<file path="config.mk">
export PLATFORM = asap7
export DESIGN_NAME = fifo_serializer_flat
export DESIGN_NICKNAME = d
export VERILOG_FILES = /design/src/rtl/fifo_serializer_if.sv /design/src/rtl/fifo_serializer.sv /design/src/flat_wrapper.sv
export SDC_FILE = /design/constraint.sdc
export NUM_CORES = 1
export LEC_CHECK = 0
export BUFFER_PORTS_ARGS = -buffer_cell BUFx2_ASAP7_75t_R
export CORE_MARGIN = 2.5
export CORE_UTILIZATION = 57
export CORNER = TC
export DETAILED_ROUTE_END_ITERATION = 6
export PLACE_DENSITY = 0.82
export SYNTH_ARGS = -nofsm -noshare
export SYNTH_HDL_FRONTEND = slang
export SYNTH_SLANG_ARGS = --single-unit
</file>
<file path="constraint.sdc">
# times in ps, capacitances in fF
create_clock -name clk -period 570 [get_ports clk]
set_clock_uncertainty 5 [all_clocks]
set_input_delay 114 -clock clk [delete_from_list [all_inputs] [get_ports clk]]
set_output_delay 114 -clock clk [all_outputs]
set_load 1 [all_outputs]
</file>
<file path="src/rtl/fifo_serializer_if.sv">
// FIFO-side bundle for fifo_serializer: occupancy, head word and pop strobe.
// master = FIFO (drives count/data_in), slave = serializer (drives pop).
interface fifo_serializer_if #(
    parameter int Depth = 4,
    parameter int Bits  = 8
);
    localparam int CW = $clog2(Bits + 1);

    logic [CW-1:0]    count;
    logic [Depth-1:0] data_in;
    logic             pop;

    modport master (output count, output data_in, input pop);
    modport slave  (input count, input data_in, output pop);
endinterface

</file>
<file path="src/rtl/fifo_serializer.sv">
// FIFO drain stage: pops one word at a time and sends it as a start/data(LSB first)/stop frame.
// Optional even-parity bit before STOP when FIFO_SER_PARITY_EN is defined.
module fifo_serializer #(
    parameter int Depth = 4,
    parameter int Bits  = 8,
    parameter int DIV   = 4
) (
    input  logic             clk,
    input  logic             rst_n,
    input  logic             en,
    fifo_serializer_if.slave fifo,
    output logic             tx,
    output logic             busy,
    output logic             frame_done
);
    localparam int CW = $clog2(Bits + 1);
    localparam int BW = (DIV > 1) ? $clog2(DIV) : 1;
    localparam int NW = (Depth > 1) ? $clog2(Depth) : 1;
    localparam logic [BW-1:0] BAUD_LAST = BW'(DIV - 1);
    localparam logic [NW-1:0] BIT_LAST  = NW'(Depth - 1);

    typedef enum logic [2:0] {
        IDLE   = 3'd0,
        LOAD   = 3'd1,
        START  = 3'd2,
        DATA   = 3'd3,
        PARITY = 3'd4,
        STOP   = 3'd5
    } state_t;

    state_t           state, state_next;
    logic [BW-1:0]    baud;
    logic [NW-1:0]    bit_cnt;
    logic [Depth-1:0] shreg;
    logic [CW-1:0]    occ;
    logic             baud_end;

    assign occ      = fifo.count;
    assign baud_end = (baud == BAUD_LAST);

    always_ff @(posedge clk or negedge rst_n) begin
        if (!rst_n) state <= IDLE;
        else        state <= state_next;
    end

    always_comb begin
        state_next = state;
        case (state)
            IDLE:  if (en && occ != '0) state_next = LOAD;
            LOAD:  state_next = START;
            START: if (baud_end) state_next = DATA;
            DATA: begin
                if (baud_end && bit_cnt == BIT_LAST) begin
`ifdef FIFO_SER_PARITY_EN
                    state_next = PARITY;
`else
                    state_next = STOP;
`endif
                end
            end
`ifdef FIFO_SER_PARITY_EN
            PARITY: if (baud_end) state_next = STOP;
`endif
            STOP:  if (baud_end) state_next = IDLE;
            default: state_next = IDLE;
        endcase
    end

    // Baud counter restarts on every state entry and at each bit boundary in DATA.
    always_ff @(posedge clk or negedge rst_n) begin
        if (!rst_n) begin
            baud    <= '0;
            bit_cnt <= '0;
        end else begin
            if (state == IDLE || state_next != state || baud_end) baud <= '0;
            else                                                 baud <= baud + 1'b1;

            if (state != DATA)  bit_cnt <= '0;
            else if (baud_end)  bit_cnt <= bit_cnt + 1'b1;
        end
    end

    // Head word is captured on the edge that ends LOAD, the same edge the FIFO pops on.
    always_ff @(posedge clk or negedge rst_n) begin
        if (!rst_n)                       shreg <= '0;
        else if (state == LOAD)           shreg <= fifo.data_in;
        else if (state == DATA && baud_end) shreg <= shreg >> 1;
    end

`ifdef FIFO_SER_PARITY_EN
    logic par;
    always_ff @(posedge clk or negedge rst_n) begin
        if (!rst_n)             par <= 1'b0;
        else if (state == LOAD) par <= ^fifo.data_in;
    end
`endif

    always_ff @(posedge clk or negedge rst_n) begin
        if (!rst_n) begin
            fifo.pop <= 1'b0;
            busy     <= 1'b0;
        end else begin
            fifo.pop <= (state_next == LOAD);
            busy     <= (state_next != IDLE);
        end
    end

    always_comb begin
        tx = 1'b1;
        case (state)
            START:  tx = 1'b0;
            DATA:   tx = shreg[0];
`ifdef FIFO_SER_PARITY_EN
            PARITY: tx = par;
`endif
            default: tx = 1'b1;
        endcase
    end

    assign frame_done = (state == STOP) && baud_end;
endmodule

</file>
<file path="src/flat_wrapper.sv">
// flat-port wrapper written by rule: the top's interface ports become plain ports
module fifo_serializer_flat 
#(
    parameter int Depth = 4,
    parameter int Bits  = 8,
    parameter int DIV   = 4
)
  (clk, rst_n, en, tx, busy, frame_done, fifo_count, fifo_data_in, fifo_pop);
  fifo_serializer_if #(.Depth(Depth), .Bits(Bits)) fifo_i ();
  input  logic clk;
  input  logic rst_n;
  input  logic en;
  output logic tx;
  output logic busy;
  output logic frame_done;
  input wire logic [$bits(fifo_i.count)-1:0] fifo_count;
  input wire logic [$bits(fifo_i.data_in)-1:0] fifo_data_in;
  output wire logic [$bits(fifo_i.pop)-1:0] fifo_pop;
  assign fifo_i.count = fifo_count;
  assign fifo_i.data_in = fifo_data_in;
  assign fifo_pop = fifo_i.pop;
  fifo_serializer #(.Depth(Depth), .Bits(Bits), .DIV(DIV)) u_core (.clk(clk), .rst_n(rst_n), .en(en), .fifo(fifo_i), .tx(tx), .busy(busy), .frame_done(frame_done));
endmodule
</file>
==> results of run 1 <==
[power breakdown]
| group | internal, mW | switching (mW) |
|---|---|---|
| clock | 0.00712 | 0.00845 |
| sequential | 0.0385 | 0.0106 |
| combinational | 0.0283 | 0.0220 |
[layout make-up]
cell class | count | area share [%]
flip-flops and latches | 13 | 38.5
multi-input cells | 38 | 36.8
tie cells | 13 | 4.45
well taps | 30 | 6.84
inverters | 9 | 3.08
clock buffers | 4 | 2.28
repair buffers | 14 | 7.98
[worst reg2reg max path, stage delays in order, from the launching register on]
cell and delay, ps:
DFFASRHQNx1 97, INVx1 55, AND3x1 49, AO22x1 32
[routing by layer]
layer  vias up  part of all wire (%)  GRT usage, %
M7           -                     0             0
M6           0                     0             0
M5           0                   4.1          1.22
M4           7                    10          1.76
M3          33                    45          4.76
M2         389                    40          6.26
M1         275                     -             -
[final timing paths]
| kind | startpoint | to | cells after the start | slack, ps |
|---|---|---|---|---|
| worst max register to register | u_core.state[0] | u_core.shreg[3] | 3 | 318 |
| worst max-delay path | u_core.state[0] | frame_done | 4 | 177 |
| worst min register to register | u_core.shreg[1] | u_core.shreg[1] | 2 | 73 |
| min in group clk | u_core.shreg[1] | u_core.shreg[1] | 2 | 73 |
| max in group asynchronous | rst_n | u_core.shreg[1] | 1 | 477 |
| worst min-delay path | rst_n | u_core.state[1] | 1 | 65 |
[cells in the mapped netlist, types with 3 or more instances]
cell and instances:
DFFASRHQNx1 13, INVx1 9, AND5x1 4, OA31x2 4
OR4x1 4, AND3x1 3, AOI221x1 3
[cells by family (layout without fill, tap and decap cells)]
logic type,after synthesis,in the layout,share of synthesized area [%]
AO/OA/AOI/OAI,14,14,21.4
XOR/XNOR,2,2,3.04
buffers and inverters,13,27,8.29
flip-flops,13,13,46.7
other,1,13,0.414
AND/OR/NAND/NOR,22,22,20.2
[registers in the layout, indices dropped and copies added, names as in the netlist]
signal,cells
u_core.fifo.pop,1
u_core.baud,2
u_core.bit_cnt,2
u_core.shreg,4
u_core.state,3
u_core.busy,1
[through the flow]
step | std cells | hold WS, ps | setup WS, ps | util [%] | cell area [um^2]
3_5_place_dp | 117 | 71.5 | 227 | 73.2 | 12.5
3_3_place_gp | 117 | 71.4 | 228 | 73.2 | 12.5
6_report | 121 | 65.1 | 177 | 75.0 | 12.8
2_1_floorplan | 77 | 66.9 | 280 | - | 11.1
5_1_grt | 121 | 63.8 | 166 | 75.0 | 12.8
4_1_cts | 121 | 65.7 | 177 | 75.0 | 12.8
==> run summary, run 1 <==
Status: finished, final reports clean
Most frequent cells in the layout: 18 x BUFx2, 13 x DFFASRHQNx1, 13 x TIEHIx1, 9 x INVx1
Max cap viols: 0
H-tree depth: 1
Register Area: 4.93 um^2
Commonest non-fill, non-tap cell in the layout: BUFx2
Gate Count Post-Synth: 65
Num rows: 15
Slowest cell on crit path: DFFASRHQNx1
Power Total: 115 uW
Gates resized, CTS repair: 0
DRC viols: 0
Die Span X: 9.30 um
Clock Path Buffers: 2
Final setup violating endpoints: 0
Hpwl dp: 154 um
Gr ovfl total: 0
RSZ-0062 raised after global routing: false
CTS tree: done
Worst slew margin: 71.0%
Port-buffer cells: 14
Final min period: 393 ps
Crit path largest cell delay: 97 ps
Initial Util: 61.9%
Nets: 103
Yosys Warn Count: 1
First-pass iteration count of the detailed router: 3
Synth Cell Area: 10.6 um^2
Register area share after synthesis: 46.7%
Antenna diode count: 0
Final ANT Viol Nets: 0
Worst-path fanout max: 10
Yosys cell types: 23
CTS Sinks: 13
WL final: 195 um
Max Clk Rate: 2.54 GHz
First-pass GRT wire length: 314 um
M4 Wirelength: 20 um
Top post-synthesis cells by area: DFFASRHQNx1 47%, OA31x2 8.3%, AOI221x1 5.8%
WL M2: 78 um
Die footprint: 86.5 um^2
Tcrit/Tclk final: 69.0%
Family with the most delay on the worst path: flip-flops
Routability cong.: 0.466
Vias/cell: 5.82
Largest net degree at the start of global routing: 14
Die height: 9.30 um
Crit Path Category: flip-flop to output port
Syn-to-layout area delta: 21.1%
Async SR Flop Fraction: 100%
Main synth FF type: DFFASRHQNx1
# Post-CTS Setup Buffers: 0
Area of the multi-input gates: 4.71 um^2
Dominant cell type by area after synthesis: DFFASRHQNx1
Fraction of layout instances using a drive strength above 1: 34.1%
Boundary Pins: 15
Later-pin clock latency in the skew report: 41 ps
Via Count: 704
Worst setup SP type: flip-flop
WP buf/inv: 2
Filler cells: 97
Slew Viols, Final: 0
CP required: 451 ps
FF+latch count, synth: 13
Power Density: 8980 nW/um^2
Clock Tree Root: BUFx2
Reg clk slew, reported paths: 24 ps
Iteration-0 DRC Markers: 15
Tot GR Track Use: 2.84%
Num CTS Buffers: 3
Mean routed wirelength per cell: 1.61 um
Fin Setup TNS: 0 ps
Synth top area share: 46.7%
Syn Area/Cell: 0.162 um^2
Hold/Removal Path Class: input port to async pin
Crit path capture type: output port
Hold buffers post-CTS: 0
Vias in the first global route: 671
Critical path cell sequence: INVx1, AND3x1, AND2x2, BUFx2
Core footprint: 17.1 um^2
Leakage: 7.58 nW
VDD IR max: 2370 uV
Final Hold Vio Count: 0
M3 wire length: 87 um
Worst Tran Pin Value: 92.9 ps
Crit path DAT: 274 ps
No activity file was read; power rests on OpenSTA's default activity.
==> inputs of run 2 (changes only) <==
--- a/config.mk
+++ b/config.mk
@@ -7,10 +7,10 @@
 export LEC_CHECK = 0
 export BUFFER_PORTS_ARGS = -buffer_cell BUFx2_ASAP7_75t_R
 export CORE_MARGIN = 2.5
-export CORE_UTILIZATION = 57
+export CORE_UTILIZATION = 49
 export CORNER = TC
 export DETAILED_ROUTE_END_ITERATION = 6
-export PLACE_DENSITY = 0.82
+export PLACE_DENSITY = 0.76
 export SYNTH_ARGS = -nofsm -noshare
 export SYNTH_HDL_FRONTEND = slang
 export SYNTH_SLANG_ARGS = --single-unit
==> constraint.sdc (replaced) <==
# times in ps, capacitances in fF
create_clock -name clk -period 350 [get_ports clk]
set_clock_uncertainty 5 [all_clocks]
set_input_delay 70 -clock clk [delete_from_list [all_inputs] [get_ports clk]]
set_output_delay 70 -clock clk [all_outputs]
set_load 1 [all_outputs]
==> run 2 against run 1 <==
Against the previous run: worst hold slack worse by 44 ps; final cell count up 4.1%; core utilization down 8.9 points; flip-flop and latch count unchanged; critical endpoint unchanged; via count up 5.1%; critical path depth unchanged; highest routed layer unchanged.
==> run summary, run 2 (synthesized netlist as in run 1, its figures left out) <==
Family with the most delay on the worst path: simple AND/OR/NAND/NOR gates
Port-buffer cells: 14 (unchanged)
Max cap viols: 0 (unchanged)
CP required: 275 ps (-176 ps)
Core footprint: 19.8 um^2 (+16%)
Gr ovfl total: 0 (unchanged)
Slew Viols, Final: 0 (unchanged)
Sw Share: 35.5% (-0.23 points)
Mean routed wirelength per cell: 1.60 um (-0.52%)
Boundary Pins: 15 (unchanged)
Top register by number of flip-flops: u_core.shreg
H-tree depth: 1 (unchanged)
Top flop regs: u_core.shreg: 4 flops, u_core.state: 3 flops
Via Count: 740 (+5.1%)
Hold buffers post-CTS: 0 (unchanged)
Internal Power: 123 uW (+66%)
Syn-to-layout area delta: 24.2%
Placed Cells incl. Taps: 122 (+4.3%)
Worst Tran Pin Value: 65.5 ps (-27.4 ps)
First-pass iteration count of the detailed router: 3 (unchanged)
First-pass GRT wire length: 328 um (+4.5%)
# Post-CTS Setup Buffers: 0 (unchanged)
Initial Util: 53.2% (-8.6 points)
Num rows: 16 (+1)
Nets: 106 (+2.9%)
Filler cells: 113 (+16%)
Hpwl dp: 155 um (+0.65%)
Worst slew margin: 79.5% (+8.6 points)
Max Clk Rate: 3.34 GHz
DRC viols: 0 (unchanged)
Seq pwr share: 40.0% (-2.7 points)
Worst-case reg-to-reg path depth: 4 (+1)
Fraction of layout instances using a drive strength above 1: 36.2% (+2.1 points)
Die height: 9.64 um (+3.6%)
CTS Sinks: 13 (unchanged)
Gates resized, CTS repair: 0 (unchanged)
Tot GR Track Use: 2.78% (-0.062 points)
Num CTS Buffers: 3 (unchanged)
Max FFs per register: 4 (unchanged)
Final Hold Vio Count: 0 (unchanged)
Commonest non-fill, non-tap cell in the layout: BUFx2
Worst-path fanout max: 7 (-3)
Antenna diode count: 0 (unchanged)
WL final: 202 um (+3.6%)
Logic gate share of total power: 46.5% (+2.8 points)
CTS tree: done
Crit path DAT: 224 ps (-50 ps)
RSZ-0062 raised after global routing: false
Status: finished, final reports clean
M4 Wirelength: 32 um (+60%)
Final setup violating endpoints: 0 (unchanged)
Power Density: 14,500 nW/um^2 (+61%)
Tcrit/Tclk final: 85.5%
Clock Path Buffers: 2 (unchanged)
Die footprint: 92.9 um^2 (+7.4%)
WL M2: 78 um (unchanged)
Later-pin clock latency in the skew report: 41 ps (about the same)
Post-Layout Cell Count: 126 (+4.1%)
Switching power: 67.3 uW (+64%)
Largest net degree at the start of global routing: 14 (unchanged)
Crit path capture type: output port
WP depth: 4 (unchanged)
Worst setup SP type: flip-flop
VDD IR max: 4710 uV (+99%)
Clock network power share: 13.4% (-0.2 points)
Crit Path Category: flip-flop to output port
Crit path largest cell delay: 64 ps (-34 ps)
R2r setup slk: 126 ps (-192 ps)
Critical path cell sequence: INVx1, AND3x1, AND2x2, BUFx2
Leakage: 8.12 nW (+7.2%)
Vias in the first global route: 684 (+1.9%)
Routability cong.: 0.461 (-1.1%)
Final min period: 299 ps
Reg clk slew, reported paths: 24 ps (about the same)
Most frequent cells in the layout: 18 x BUFx2, 13 x DFFASRHQNx1, 13 x TIEHIx1, 9 x INVx1
WP buf/inv: 2 (unchanged)
Capture point of the worst reg-to-reg path: u_core.busy
Fin Setup TNS: 0 ps (unchanged)
Hold/Removal Path Class: input port to async pin
Slowest cell on crit path: DFFASRHQNx1
Vias/cell: 5.87 (+0.94%)
Iteration-0 DRC Markers: 11 (-4)
M3 wire length: 87 um (unchanged)
Clock Tree Root: BUFx2
Final ANT Viol Nets: 0 (unchanged)
Die Span X: 9.64 um (+3.6%)
RR Startpoint: u_core.state[1]
run 2: cell count changes in the layout (fill, tap and decap cells not counted):
cell,before,now
BUFx3,0,3
run 2: routing by layer:
metal	global-route usage [%]	vias to the layer above	share of wire, %
M1	-	281	-
M2	5.90	393	39
M3	4.97	59	43
M4	2.15	7	16
M5	0.589	0	1.5
M6	0	0	0
M7	0	-	0
run 2: power groups by stage:
stage	clock network (mW)	logic (mW)	registers, mW
after floorplan	0	0.0800	0.0743
after global placement	0	0.0870	0.0769
after detailed placement	0	0.0875	0.0772
after CTS	0.0254	0.0885	0.0760
after global routing	0.0267	0.0923	0.0770
final	0.0255	0.0883	0.0760
run 2: metrics by stage:
stage / total power [mW] / hold slack, ps / utilization, % / area, um^2 / setup WS (ps)
floorplan: 0.154 / 43.8 / - / 11.1 / 104
global placement: 0.164 / 71.1 / 64.6 / 12.8 / 104
detailed placement: 0.165 / 70.5 / 64.6 / 12.8 / 101
CTS: 0.190 / 22.9 / 66.1 / 13.1 / 51.6
global route: 0.196 / 22.5 / 66.1 / 13.1 / 41.6
finish: 0.190 / 21.1 / 66.1 / 13.1 / 50.8
run 2: worst register-to-register path: cells and delay by family, from the launching register on:
family,cells,stage delay (ps)
compound gates,1,41
buf+inv,2,52
flops,1,85
simple gates,1,38
run 2: worst max path at each step:
stage               slack, ps          to             from
finish                     51  frame_done  u_core.state[2]
global route               42  frame_done  u_core.state[2]
CTS                        52  frame_done  u_core.state[2]
detailed placement        101  frame_done  u_core.state[2]
global placement          104  frame_done  u_core.state[2]
floorplan                 104  frame_done  u_core.state[2]
run 2: cell type report:
class	count	area [um^2]	area share [%]
Sequential cell	13	4.93	37.6
Timing Repair Buffer	17	1.28	9.79
Tap cell	32	0.933	7.12
Tie cell	13	0.569	4.34
Inverter	9	0.394	3.00
Multi-Input combinational cell	38	4.71	35.9
Clock buffer	4	0.292	2.22
==> inputs of run 3 (changes only) <==
--- a/config.mk
+++ b/config.mk
@@ -7,10 +7,10 @@
 export LEC_CHECK = 0
 export BUFFER_PORTS_ARGS = -buffer_cell BUFx2_ASAP7_75t_R
 export CORE_MARGIN = 2.5
-export CORE_UTILIZATION = 49
+export CORE_UTILIZATION = 35
 export CORNER = TC
 export DETAILED_ROUTE_END_ITERATION = 6
-export PLACE_DENSITY = 0.76
+export PLACE_DENSITY = 0.64
 export SYNTH_ARGS = -nofsm -noshare
 export SYNTH_HDL_FRONTEND = slang
 export SYNTH_SLANG_ARGS = --single-unit
==> run 3 against run 2 <==
Against the previous run: setup slack worse by 36 ps; fmax down 11%; register-to-register slack worse by 10 ps; clock power about the same; wire length up 2.5%; combinational power down 2%; critical endpoint unchanged; highest routed layer unchanged.
==> run summary, run 3 (synthesized netlist as in run 1, its figures left out) <==
Hpwl dp: 165 um (+6.4%)
Area of the multi-input gates: 4.71 um^2 (unchanged)
Gr ovfl total: 0 (unchanged)
Routability cong.: 0.452 (-2.0%)
Worst slew margin: 79.4% (about the same)
M4 Wirelength: 25 um (-22%)
WL M2: 84 um (+7.7%)
Hold buffers post-CTS: 0 (unchanged)
Final Hold Vio Count: 0 (unchanged)
Worst-path fanout max: 10 (+3)
Crit path capture type: output port
Worst Tran Pin Value: 65.8 ps (+0.250 ps)
Filler cells: 160 (+42%)
Most frequent cells in the layout: 18 x BUFx2, 13 x DFFASRHQNx1, 13 x TIEHIx1, 9 x INVx1
Die height: 10.5 um (+8.8%)
Power Density: 14,300 nW/um^2 (-1.1%)
Fraction of layout instances using a drive strength above 1: 35.5% (-0.69 points)
Core Util, Final: 47.6% (-18 points)
Slew Viols, Final: 0 (unchanged)
Power Total: 189 uW (-0.40%)
Tot GR Track Use: 2.37% (-0.41 points)
First-pass GRT wire length: 345 um (+5.2%)
Die footprint: 110 um^2 (+18%)
Commonest non-fill, non-tap cell in the layout: BUFx2
Num rows: 19 (+3)
M3 wire length: 92 um (+5.7%)
First-pass iteration count of the detailed router: 2 (-1)
Top sig layer: M5
DRC viols: 0 (unchanged)
Leakage: 7.92 nW (-2.5%)
Fin Setup TNS: 0 ps (unchanged)
Clock Path Buffers: 2 (unchanged)
Placed Cells incl. Taps: 127 (+4.1%)
Syn-to-layout area delta: 25.0%
Iteration-0 DRC Markers: 3 (-8)
Max FFs per register: 4 (unchanged)
Status: finished, final reports clean
Antenna diode count: 0 (unchanged)
Via Count: 703 (-5.0%)
Area after DPL: 12.9 um^2 (+0.68%)
Gates resized, CTS repair: 0 (unchanged)
Worst setup SP type: flip-flop
WP buf/inv: 2 (unchanged)
H-tree depth: 1 (unchanged)
Design area: 13.2 um^2 (+0.67%)
Later-pin clock latency in the skew report: 41 ps (about the same)
VDD IR max: 3860 uV (-18%)
CTS Sinks: 13 (unchanged)
CP required: 275 ps (about the same)
Vias in the first global route: 723 (+5.7%)
Port-buffer cells: 14 (unchanged)
Slowest cell on crit path: DFFASRHQNx1
Register Area: 4.93 um^2 (unchanged)
Mean routed wirelength per cell: 1.58 um (-1.4%)
Crit Path Category: flip-flop to output port
RSZ-0062 raised after global routing: false
Num CTS Buffers: 3 (unchanged)
Core footprint: 27.7 um^2 (+40%)
Final ANT Viol Nets: 0 (unchanged)
# Post-CTS Setup Buffers: 0 (unchanged)
Tcrit/Tclk final: 95.9% (+10 points)
Family with the most delay on the worst path: flip-flops
Clock Tree Root: BUFx2
Max cap viols: 0 (unchanged)
Crit path DAT: 261 ps (+36 ps)
Top register by number of flip-flops: u_core.shreg
Vias/cell: 5.37 (-8.6%)
Top flop regs: u_core.shreg: 4 flops, u_core.state: 3 flops
Final min period: 336 ps (+36.4 ps)
WL final: 207 um (+2.5%)
Initial Util: 38.1% (-15 points)
Nets: 105 (-0.94%)
Hold/Removal Path Class: input port to async pin
CTS tree: done
Largest net degree at the start of global routing: 14 (unchanged)
Reg clk slew, reported paths: 24 ps (about the same)
Max Clk Rate: 2.98 GHz (-11%)
Post-Layout Cell Count: 131 (+4.0%)
Final setup violating endpoints: 0 (unchanged)
Crit path largest cell delay: 87 ps (+23 ps)
Critical path cell sequence: INVx1, AND3x1, AND2x2, BUFx2
Die Span X: 10.5 um (+8.8%)
Boundary Pins: 15 (unchanged)
run 3: cell count changes in the layout (fill, tap and decap cells not counted):
cell,delta
BUFx3,-1
run 3: metrics by stage:
step / worst slack, ps / hold WS, ps
finish: 14.4 / 21.9
global placement: 68.8 / 71.0
detailed placement: 65.3 / 71.6
floorplan: 104 / 43.8
CTS: 14.6 / 22.3
global route: 3.72 / 22.4
run 3: power by group:
part           total [mW]  internal, mW  switching, mW
Sequential         0.0764        0.0626         0.0139
Combinational      0.0868        0.0480         0.0388
Clock              0.0258        0.0116         0.0142
Total               0.189         0.122         0.0669
run 3: path summary, 6_finish.rpt:
check | cells after the start | endpoint | slack, ps | from
max | 4 | frame_done | 14 | u_core.state[2]
max in group asynchronous | 1 | u_core.state[0] | 299 | rst_n
min | 1 | u_core.baud[1] | 22 | rst_n
min reg2reg | 2 | u_core.bit_cnt[0] | 70 | u_core.bit_cnt[0]
max reg2reg | 3 | u_core.shreg[3] | 116 | u_core.state[2]
min in group clk | 2 | u_core.shreg[3] | 42 | fifo_data_in[3]
run 3: per-layer routing:
metal,GRT usage (%),vias up
M7,0,-
M6,0,0
M5,0.514,0
M4,1.71,7
M3,4.45,23
M2,4.91,394
M1,-,279
run 3: cell type report:
| class | instances | share of cell area, % |
|---|---|---|
| multi-input combinational | 38 | 35.7 |
| tie | 13 | 4.31 |
| sequential | 13 | 37.3 |
| inverter | 9 | 2.98 |
| timing repair buffer | 16 | 9.06 |
| tap | 38 | 8.40 |
| clock buffer | 4 | 2.21 |
